==> src/rtl/bus_arbiter.sv <==
// Round-robin arbiter for four bus masters with a one-cycle turnaround between
// owners and a programmable stall timeout that forcibly revokes a grant.

module bus_arbiter_mask_lane (
  input  logic clk_i,
  input  logic rst_n_i,
  input  logic req,
  input  logic set,
  output logic masked
);
  // Set has priority so a timed-out master can never slip back in on the same edge.
  always_ff @(posedge clk_i) begin
    if (!rst_n_i)  masked <= 1'b0;
    else if (set)  masked <= 1'b1;
    else if (!req) masked <= 1'b0;
  end
endmodule

module bus_arbiter #(
  parameter int TIMEOUT_CYCLES = 255,
  parameter int CNT_WIDTH      = 8
) (
  input  logic       clk_i,
  input  logic       rst_n_i,
  input  logic [3:0] req_i,
  input  logic       bus_rdy_i,
  output logic [3:0] grnt_o,
  output logic [1:0] owner_o,
  output logic       busy_o,
  output logic       timeout_o
);
  localparam int NUM_LANES = 4;
  localparam bit TO_EN = (TIMEOUT_CYCLES != 0);
  localparam logic [CNT_WIDTH-1:0] TO_LAST =
    TO_EN ? CNT_WIDTH'(TIMEOUT_CYCLES - 1) : '0;

  typedef enum logic {IDLE, OWNED} state_t;

  state_t                 state, state_nxt;
  logic [1:0]             ptr, ptr_nxt;
  logic [CNT_WIDTH-1:0]   cnt, cnt_nxt;
  logic [NUM_LANES-1:0]   mask, mask_set, eligible;
  logic [NUM_LANES-1:0]   grnt_nxt;
  logic [1:0]             owner_nxt, pick_idx;
  logic                   busy_nxt, timeout_nxt, pick_vld;

  for (genvar n = 0; n < NUM_LANES; n++) begin : g_lane
    bus_arbiter_mask_lane u_lane (
      .clk_i  (clk_i),
      .rst_n_i(rst_n_i),
      .req    (req_i[n]),
      .set    (mask_set[n]),
      .masked (mask[n])
    );
  end

  assign eligible = req_i & ~mask;

  // First eligible master at or after the priority pointer, wrapping mod 4.
  always_comb begin
    logic [1:0] idx;
    idx      = '0;
    pick_vld = 1'b0;
    pick_idx = ptr;
    for (int i = 0; i < NUM_LANES; i++) begin
      idx = ptr + 2'(i);
      if (!pick_vld && eligible[idx]) begin
        pick_vld = 1'b1;
        pick_idx = idx;
      end
    end
  end

  always_comb begin
    state_nxt   = state;
    grnt_nxt    = grnt_o;
    owner_nxt   = owner_o;
    busy_nxt    = busy_o;
    timeout_nxt = 1'b0;
    ptr_nxt     = ptr;
    cnt_nxt     = cnt;
    mask_set    = '0;
    case (state)
      IDLE: begin
        grnt_nxt = '0;
        busy_nxt = 1'b0;
        if (pick_vld) begin
          state_nxt = OWNED;
          grnt_nxt  = NUM_LANES'(1) << pick_idx;
          owner_nxt = pick_idx;
          busy_nxt  = 1'b1;
          cnt_nxt   = '0;
        end
      end
      OWNED: begin
        if (!req_i[owner_o]) begin
          state_nxt = IDLE;
          grnt_nxt  = '0;
          busy_nxt  = 1'b0;
          ptr_nxt   = owner_o + 2'd1;
          cnt_nxt   = '0;
        end else if (TO_EN && !bus_rdy_i && cnt == TO_LAST) begin
          state_nxt         = IDLE;
          grnt_nxt          = '0;
          busy_nxt          = 1'b0;
          timeout_nxt       = 1'b1;
          mask_set[owner_o] = 1'b1;
          ptr_nxt           = owner_o + 2'd1;
          cnt_nxt           = '0;
        end else if (bus_rdy_i) begin
          cnt_nxt = '0;
        end else if (cnt != '1) begin
          cnt_nxt = cnt + 1'b1;
        end
      end
      default: state_nxt = IDLE;
    endcase
  end

  always_ff @(posedge clk_i) begin
    if (!rst_n_i) begin
      state     <= IDLE;
      ptr       <= '0;
      cnt       <= '0;
      grnt_o    <= '0;
      owner_o   <= '0;
      busy_o    <= 1'b0;
      timeout_o <= 1'b0;
    end else begin
      state     <= state_nxt;
      ptr       <= ptr_nxt;
      cnt       <= cnt_nxt;
      grnt_o    <= grnt_nxt;
      owner_o   <= owner_nxt;
      busy_o    <= busy_nxt;
      timeout_o <= timeout_nxt;
    end
  end
endmodule

==> config.mk <==
export PLATFORM = asap7
export DESIGN_NAME = bus_arbiter
export DESIGN_NICKNAME = d
export VERILOG_FILES = /design/src/rtl/bus_arbiter.sv
export SDC_FILE = /design/constraint.sdc
export NUM_CORES = 1
export LEC_CHECK = 0
export ABC_AREA = 1
export BUFFER_PORTS_ARGS = -buffer_cell BUFx4_ASAP7_75t_R
export CAP_MARGIN = 10
export CORE_MARGIN = 1
export CORE_UTILIZATION = 67
export CORNER = BC
export CTS_BUF_LIST = BUFx8_ASAP7_75t_R
export DETAILED_ROUTE_END_ITERATION = 16
export PLACE_DENSITY = 0.91
export SYNTH_ARGS = -nofsm -noshare
export SYNTH_HDL_FRONTEND = slang
export SYNTH_SLANG_ARGS = --single-unit
==> constraint.sdc <==
# times in ps, capacitances in fF
create_clock -name clk_i -period 640 [get_ports clk_i]
set_input_delay 64 -clock clk_i [delete_from_list [all_inputs] [get_ports clk_i]]
set_output_delay 64 -clock clk_i [all_outputs]
set_load 1 [all_outputs]
==> metrics.txt, run 1 <==
total track usage 8.54%; R2R Setup Slk 356 ps; Netlist cell types 30; Hold Path Cell Cnt 2; unrepaired setup endpoints after global routing no; Gate Count Post-Synth 215; slowest stage delay, CP 100 ps; post-synth net total 222; FF-to-FF End grnt_o[2]; CP cell instances XNOR2x2, OAI21x1, NAND2x2, NAND3x1, OAI21x1, AOI21x1, NAND2x1, AOI21x1; static leakage 0.0169 µW; vias in the first global route 1730; Slew Limit Fails 0; WP data required 664 ps; Tcrit/Tclk final 44.3%; largest net degree at the start of global routing 15; Worst Min Path Start busy_o; gr ovfl total 0; layout cell share with drive strength beyond 1 26.0%; Worst VDD drop 3.18 mV; Crit-path slowest cell DFFHQNx1; Seq cells post-synth 23; Buf+Inv Stages, Crit Path 0; Antenna Nets Post-Route 0; placed cell count 267; P&R area growth vs syn 9.67%; Mapped Area 25.8 µm²; TritonCTS clock tree done; Num Clock Sinks 23; depth of the CTS H-tree 1; first-pass GRT wire length 742 µm; Die Y 8.20 µm; n_diodes 0; commonest non-fill, non-tap cells in the layout INVx1, AOI21x1, NAND2x1, DFFHQNx1, OAI21x1; Clock Path Buffers 2; most common cell after layout, fill and taps aside INVx1; hold slack 47.6 ps; initial DRC count 31; routed vias 1816; worst r2r src ptr[0]; Tightest Pin Transition 149 ps; row count 22; I/O pin cnt 15; Tot Pwr 257 µW; average wire per standard cell 1.64 µm; total CTS buffers 3; Worst setup EP type flop; register area share after synthesis 26.0%; Starting Density 70.5%; number of I/O port buffers 14; Worst slew margin 53.4%; worst min path class reg -> reg; cts hold-fix bufs 0; fin area 28.3 µm²; Setup TNS 0 ps; Root Driver BUFx8; Fin. Hold Viols 0; Core Region 36.6 µm²; Post-Place Cell Area 27.7 µm²; Max-cap violations 0; Post-CTS Setup Bufs 0; post-route insts no fill 271; status finished clean; Worst setup SP type flop; vias per cell 6.70; worst hold path endpoint busy_o; DRC errors left 0; syn_area_per_cell 0.120 µm²; Worst-Skew Late Latency 35 ps; clock slew at reported path FFs 14 ps; CP max FO 14; Worst Clk Skew 1.99 ps; final number of setup-violating endpoints 0; Ys Warns 1; post-DP HPWL 363 µm; arrival time at the worst endpoint 307 ps; Crit path max-delay family flip-flops; kind of critical path reg -> reg; pwr dens 9090 nW/µm²; highest clock rate 3.53 GHz; Total Wirelength 444 µm; fin nets 235; Die W 8.20 µm; post-route minimum period 284 ps; First-pass DRT Iterations 2; PostCTS Resize Cnt 0; Reg2Reg Depth 8; full die area 67.3 µm²; GPL Wtd Cong 0.521
## metal layers
| metal | routed length, µm | vias to the layer above | track usage [%] |
|---|---|---|---|
| M1 | - | 719 | - |
| M2 | 167 | 991 | 19.4 |
| M3 | 225 | 94 | 18.0 |
| M4 | 40 | 12 | 1.90 |
| M5 | 9 | 0 | 2.13 |
| M6 | 0 | 0 | 0 |
| M7 | 0 | - | 0 |
## power by group
group          switching (µW)  total, µW  internal, µW
Clock                    19.6       41.9          22.3
Combinational            81.3        134          53.1
Sequential               13.5       80.6          67.1
Total                     114        257           143
## state kept, by name, summed over array words and instances (netlist names)
name,flops
cnt,8
ptr,2
timeout_o,1
grnt_o,4
busy_o,1
owner_o,2
state,1
g_lane.u_lane.masked,4
## layout make-up
class / instances / area [µm²]
clock inverters: 1 / 0.0875
well taps: 44 / 1.28
repair buffers: 14 / 1.43
clock buffers: 3 / 0.525
multi-input cells: 146 / 16.3
flip-flops and latches: 23 / 6.71
inverters: 40 / 1.92
fillers: 175 / 8.30
## synthesized netlist by cell type (all sizes together)
cell | instances | share of area [%]
OR2 | 1 | 0.34
NAND3 | 5 | 3.1
NAND2 | 26 | 9.5
OA21 | 9 | 3.6
INV | 40 | 7.5
DFFHQN | 23 | 26
AOI211 | 1 | 0.68
OA211 | 3 | 1.4
XOR2 | 7 | 4.4
NOR3 | 1 | 0.62
XNOR2 | 2 | 1.2
NOR2 | 15 | 6.2
AND3 | 10 | 3.4
BUF | 6 | 3.2
AND4 | 3 | 1.2
AOI22 | 1 | 0.57
AND2 | 6 | 2.3
OAI21 | 21 | 9.5
AO21 | 4 | 1.4
AOI21 | 31 | 14
## cells by family (layout without fill, tap and decap cells)
group | after synthesis | in the layout | synth area share, %
AOI/OAI and AO/OA | 70 | 70 | 31.1
and+or+nand+nor | 67 | 67 | 26.6
buffers and inverters | 46 | 58 | 10.7
DFF | 23 | 23 | 26.0
xor gates and xnor gates | 9 | 9 | 5.60
## per-stage QoR
step,util [%],setup WS (ps)
CTS,77.3,358
global placement,75.6,366
finish,77.3,356
global route,77.3,351
floorplan,-,427
detailed placement,75.6,361
## tightest hold or removal path, cell delays in order (launching register included)
cell      delay [ps]
DFFHQNx1          35
INVx1              8
OA21x2            17
## how the worst max path moves through the flow
| stage | to | from | cells past startpoint | slack, ps |
|---|---|---|---|---|
| final | grnt_o[2] | ptr[0] | 8 | 356 |
| after global routing | grnt_o[2] | ptr[0] | 8 | 351 |
| after CTS | grnt_o[0] | ptr[0] | 8 | 358 |
| after detailed placement | grnt_o[2] | ptr[0] | 9 | 361 |
| after global placement | grnt_o[2] | ptr[0] | 9 | 366 |
| after floorplan | cnt[0] | req_i[1] | 9 | 427 |
No activity file was read; power rests on OpenSTA's default activity.
==> inputs of run 2 (changes only) <==
==> config.mk (replaced) <==
export PLATFORM = asap7
export DESIGN_NAME = bus_arbiter
export DESIGN_NICKNAME = d
export VERILOG_FILES = /design/src/rtl/bus_arbiter.sv
export SDC_FILE = /design/constraint.sdc
export NUM_CORES = 1
export LEC_CHECK = 0
export ABC_AREA = 0
export BUFFER_PORTS_ARGS = -buffer_cell BUFx4_ASAP7_75t_R
export CAP_MARGIN = 10
export CORE_MARGIN = 1
export CORE_UTILIZATION = 60
export CORNER = BC
export CTS_BUF_LIST = BUFx8_ASAP7_75t_R
export DETAILED_ROUTE_END_ITERATION = 16
export PLACE_DENSITY = 0.85
export SYNTH_ARGS = -nofsm -noshare
export SYNTH_HDL_FRONTEND = slang
export SYNTH_SLANG_ARGS = --single-unit
==> constraint.sdc (replaced) <==
# times in ps, capacitances in fF
create_clock -name clk_i -period 270 [get_ports clk_i]
set_input_delay 27 -clock clk_i [delete_from_list [all_inputs] [get_ports clk_i]]
set_output_delay 27 -clock clk_i [all_outputs]
set_load 1 [all_outputs]
==> run 2 against run 1 <==
Against the previous run:
- clock skew decreased by 0.12 ps
- sequential share of layout area increased by 7.7 points
- routed wire length decreased by 29%
- clock-buffer cell count unchanged
- setup slack got worse by 310 ps
- global-route usage decreased by 1.5 points
- critical path type unchanged
- critical endpoint is now cnt[2]
- largest cell class unchanged
- largest power group is now sequential cells
- highest routed layer unchanged
==> metrics.txt, run 2 <==
post-DP HPWL 244 µm; unrepaired setup endpoints after global routing no; Post-Place Cell Area 20.7 µm²; clock slew at reported path FFs 12 ps; initial DRC count 38; Fin. Hold Viols 0; Sw Ratio 26.5%; sequential fraction of design power 47.8%; Clock Path Buffers 2; Internal Pwr Total 225 µW; Hold Path Cell Cnt 2; Combinational Power Share 22.1%; worst min path class in -> reg; PostCTS Resize Cnt 0; Fill cells 167; First-pass DRT Iterations 3; CP cell instances OR3x2, OR4x1, AND3x2, AND2x2, OA21x2, OA211x2; Starting Density 62.5%; Mapped Area 18.6 µm²; routed vias 1330; Post-CTS Setup Bufs 0; fin area 21.3 µm²; Post-synth top flop DFFHQNx1; GPL Wtd Cong 0.530; largest net degree at the start of global routing 13; Max-cap violations 0; first-pass GRT wire length 541 µm; Top Registers cnt (8), g_lane.u_lane.masked (4), grnt_o (4); gr ovfl total 0; cts hold-fix bufs 0; arrival time at the worst endpoint 253 ps; Ys Warns 1; Antenna Nets Post-Route 0; Die W 7.57 µm; Synth async-reset ratio 0%; Switch Pwr 80.8 µW; fin nets 167; static leakage 0.0136 µW; slowest stage delay, CP 47 ps; register area share after synthesis 36.1%; Setup TNS 0 ps; Biggest register cnt; P&R area growth vs syn 14.7%; total track usage 7.06%; Worst VDD drop 6.84 mV; vias in the first global route 1261; syn_area_per_cell 0.127 µm²; number of I/O port buffers 14; full die area 57.2 µm²; n_diodes 0; Num Clock Sinks 23; I/O pin cnt 15; Crit-path slowest cell DFFHQNx1; most common cell after layout, fill and taps aside DFFHQNx1; Root Driver BUFx8; Worst setup EP type flop; Tightest Pin Transition 59.3 ps; Reg2Reg Depth 6; layout cell share with drive strength beyond 1 38.4%; average wire per standard cell 1.59 µm; Tcrit/Tclk final 81.5%; post-synth net total 153; Worst-Skew Late Latency 35 ps; post-synth top area share 36.1%; row count 20; WP data required 303 ps; Synth area leader DFFHQNx1; highest clock rate 4.54 GHz; post-route minimum period 220 ps; Die Y 7.57 µm; clock share of power 30.1%; total CTS buffers 3; multi-input logic area 10.7 µm²; Worst Clk Skew 1.87 ps; Netlist cell types 31; Gate Count Post-Synth 146; status finished clean; max reg flops 8; Post-synth top cells DFFHQNx1, AND3x1, INVx1, NAND2x1, AND2x2; pwr dens 14300 nW/µm²; Slew Limit Fails 0; Worst setup SP type flop; Synth area leaders DFFHQNx1, AND3x1, NAND2x1; count leader, synth DFFHQNx1; final number of setup-violating endpoints 0; depth of the CTS H-tree 1; commonest non-fill, non-tap cells in the layout DFFHQNx1, INVx1, BUFx4, AND3x1, NAND2x1; Core Region 29.7 µm²; register area 6.71 µm²; vias per cell 6.68; Total Wirelength 316 µm; CP max FO 11; DRC errors left 0; Seq cells post-synth 23; TritonCTS clock tree done; Worst slew margin 81.5%; kind of critical path reg -> reg
==> run 2: cell types whose count changed after synthesis, sizes merged, moves of 5 or more <==
cell and change:
OR3 +10, OAI21 -17, AOI21 -31, OR2 +5, INV -25, NOR2 -7
NAND2 -15, XOR2 -5, AO32 +6, NAND3 -5
==> run 2: kinds of logic after synthesis <==
family,synth area share (%)
flops,36.1
simple gates,34.1
xor+xnor,1.73
buf+inv,6.51
compound gates,21.6
==> run 2: metal layers <==
metal  routed length, µm  track usage (%)
M2                   130             17.0
M6                     0                0
M7                     0                0
M4                    28             2.57
M3                   149             13.2
M5                     8             1.89
==> run 2: worst paths after layout <==
path         slack (ps)                 endpoint      from
min                  11  g_lane[0].u_lane.masked  req_i[0]
min reg2reg          47                   cnt[3]    cnt[3]
max reg2reg          50                   cnt[2]    cnt[1]
max                  50                   cnt[2]    cnt[1]
==> run 2: stage by stage <==
step	setup WS (ps)	std cells	total power, µW	hold WS, ps	utilization, %
final	49.9	199	305	10.6	71.7
after global routing	45.7	199	312	9.99	71.7
after CTS	49.9	199	306	10.1	71.7
after detailed placement	44.8	195	217	46.7	69.8
after global placement	49.3	195	216	45.7	69.8
after floorplan	56.8	146	205	27.2	-
==> run 2: worst max-delay path, delay by kind of cell (launching register included) <==
kind,cells,cell delay (ps)
flip-flops,1,47
AND/OR/NAND/NOR,4,117
AO/OA/AOI/OAI,2,53
==> run 2: cell type report <==
type | count | area share (%)
tap | 40 | 5.47
timing repair buffer | 15 | 7.11
clock buffer | 3 | 2.46
clock inverter | 1 | 0.205
multi-input combinational | 102 | 50.1
sequential | 23 | 31.5
inverter | 15 | 3.21
==> run 2: power by group through the flow <==
stage / logic (µW) / clock network [µW] / registers, µW
after floorplan: 58.8 / 0 / 147
after global placement: 66.6 / 0 / 149
after CTS: 67.6 / 92.7 / 146
after global routing: 70.4 / 95.9 / 146
final: 67.6 / 91.9 / 146
after detailed placement: 67.0 / 0 / 150
==> inputs of run 3 (changes only) <==
==> config.mk (replaced) <==
export PLATFORM = asap7
export DESIGN_NAME = bus_arbiter
export DESIGN_NICKNAME = d
export VERILOG_FILES = /design/src/rtl/bus_arbiter.sv
export SDC_FILE = /design/constraint.sdc
export NUM_CORES = 1
export LEC_CHECK = 0
export ABC_AREA = 1
export BUFFER_PORTS_ARGS = -buffer_cell BUFx4_ASAP7_75t_R
export CAP_MARGIN = 10
export CORE_MARGIN = 1
export CORE_UTILIZATION = 62
export CORNER = BC
export CTS_BUF_LIST = BUFx8_ASAP7_75t_R
export DETAILED_ROUTE_END_ITERATION = 16
export PLACE_DENSITY = 0.86
export SYNTH_ARGS = -nofsm -noshare
export SYNTH_HDL_FRONTEND = slang
export SYNTH_SLANG_ARGS = --single-unit
==> constraint.sdc (replaced) <==
# times in ps, capacitances in fF
create_clock -name clk_i -period 210 [get_ports clk_i]
set_input_delay 21 -clock clk_i [delete_from_list [all_inputs] [get_ports clk_i]]
set_output_delay 21 -clock clk_i [all_outputs]
set_load 1 [all_outputs]
==> run 3 against run 2 <==
Against the previous run:
- die area grew 25%
- largest power group is now combinational logic
- register-to-register slack lost 51 ps
- routed wire length grew 45%
- sequential share of layout area shrank 10 points
- the run now ends with negative setup slack unresolved
- highest routed layer unchanged
- worst hold slack gained 0.57 ps
==> metrics.txt, run 3 (same netlist as run 1, synthesis figures left out) <==
Post-Place Cell Area 30.0 µm²; average wire per standard cell 1.53 µm; I/O pin cnt 15; post-route insts no fill 299; Fill cells 191; GPL Wtd Cong 0.495; first-pass GRT wire length 763 µm; Worst Clk Skew 2.10 ps; Clock Path Buffers 2; Worst VDD drop 9.94 mV; pre-CTS WS -7.21 ps; final number of setup-violating endpoints 2; full die area 71.4 µm²; commonest non-fill, non-tap cells in the layout INVx1, AOI21x1, DFFHQNx1, BUFx3; post-route minimum period 211 ps; gr ovfl total 0; Top Registers cnt (8), g_lane.u_lane.masked (4), grnt_o (4); static leakage 0.0201 µW; row count 23; total track usage 8.42%; routed wl M4 45 µm; placed cell count 291; Worst slew margin 65.5%; Worst setup SP type flop; total CTS buffers 3; most common cell after layout, fill and taps aside INVx1; Worst-Skew Late Latency 35 ps; routed vias 1895; initial DRC count 15; layout cell share with drive strength beyond 1 35.6%; Num Clock Sinks 23; Root Driver BUFx8; Setup WS post-layout -1.09 ps; status complete, but fails checks; violated checks negative setup slack; highest clock rate 4.74 GHz; Slew Limit Fails 0; clock slew at reported path FFs 14 ps; arrival time at the worst endpoint 234 ps; pwr dens 28300 nW/µm²; max reg flops 8; vias per cell 6.34; DRC errors left 0; kind of critical path reg -> reg; Total Wirelength 457 µm; P&R area growth vs syn 21.3%; post-DP HPWL 359 µm; Fin. Hold Viols 0; unrepaired setup endpoints after global routing yes; largest net degree at the start of global routing 14; Setup TNS -1.74 ps; number of I/O port buffers 14; CP max FO 8; Die Y 8.45 µm; Max-cap violations 0; M2 WL 177 µm; depth of the CTS H-tree 1; TritonCTS clock tree done; M3 wire len 231 µm; n_diodes 0; Tot Pwr 886 µW; worst min path class in -> reg; Tcrit/Tclk final 101%; Starting Density 65.1%; Core Region 39.6 µm²; fin area 31.3 µm²; Worst setup EP type flop; vias in the first global route 1748; Die W 8.45 µm; fin nets 261; Biggest register cnt; First-pass DRT Iterations 2; Tightest Pin Transition 110 ps; WP data required 233 ps; Antenna Nets Post-Route 0
## run 3: changes by cell type in the layout (fill, tap and decap cells not counted), moves of 4 or more
cell and delta:
AOI21x1 +31, BUFx3 +21, INVx1 +21, OAI21x1 +17, NAND2x1 +10, OR3x1 -7, AO32x1 -6, NOR2x2 +6
AND2x2 -5, NAND2x2 +5, XOR2x2 +5, BUFx6f +4, OR2x4 -4
## run 3: what timing repair did
| action | CTS | global route |
|---|---|---|
| endpoints found under the hold margin | 0 | 0 |
| resized for setup | 3 | 2 |
| pin swaps | 18 | 17 |
| setup buffers | 2 | 3 |
| hold buffers | 0 | 0 |
| endpoints found under the setup margin | 6 | 14 |
## run 3: report_power, final
group | total, µW | switching (µW) | internal [µW]
clock network | 120 | 53.7 | 66.5
registers | 225 | 20.3 | 205
logic | 541 | 305 | 236
total | 886 | 379 | 507
## run 3: worst paths after layout
path              slack, ps    start   endpoint  cells past startpoint
setup / recovery         -1   ptr[0]  grnt_o[2]                     12
hold reg to reg          49   cnt[7]     cnt[7]                      2
hold / removal           11  rst_n_i      state                      2
setup reg to reg         -1   ptr[0]  grnt_o[2]                     12
## run 3: worst max-delay path, stage by stage (launching register included)
cell	delay, ps
DFFHQNx1	38
BUFx6f	19
BUFx6f	16
INVx8	6
AOI21x1	7
OAI21x1	18
NAND2x2	18
BUFx3	19
NOR3x1	10
OAI21x1	10
AOI21x1	17
NAND2x1	10
AOI21x1	9
## run 3: final cells by class
class | count | area [µm²] | area share (%)
clock buffers | 3 | 0.525 | 1.68
clock inverters | 1 | 0.0583 | 0.187
repair buffers | 40 | 3.94 | 12.6
inverters | 40 | 1.94 | 6.20
flip-flops and latches | 23 | 6.71 | 21.5
well taps | 46 | 1.34 | 4.29
multi-input cells | 146 | 16.8 | 53.6
## run 3: stage by stage
step	util, %	hold WS [ps]
finish	79.0	11.1
global route	79.0	11.9
CTS	78.2	11.6
detailed placement	75.8	48.5
global placement	75.8	47.6
floorplan	-	24.8
## run 3: layer usage
metal | global-route usage [%] | up-vias | share of wire, %
M5 | 0.504 | 0 | 0.66
M3 | 17.4 | 93 | 51
M6 | 0 | 0 | 0
M1 | - | 769 | -
M4 | 2.94 | 6 | 9.8
M2 | 19.8 | 1027 | 39
M7 | 0 | - | 0
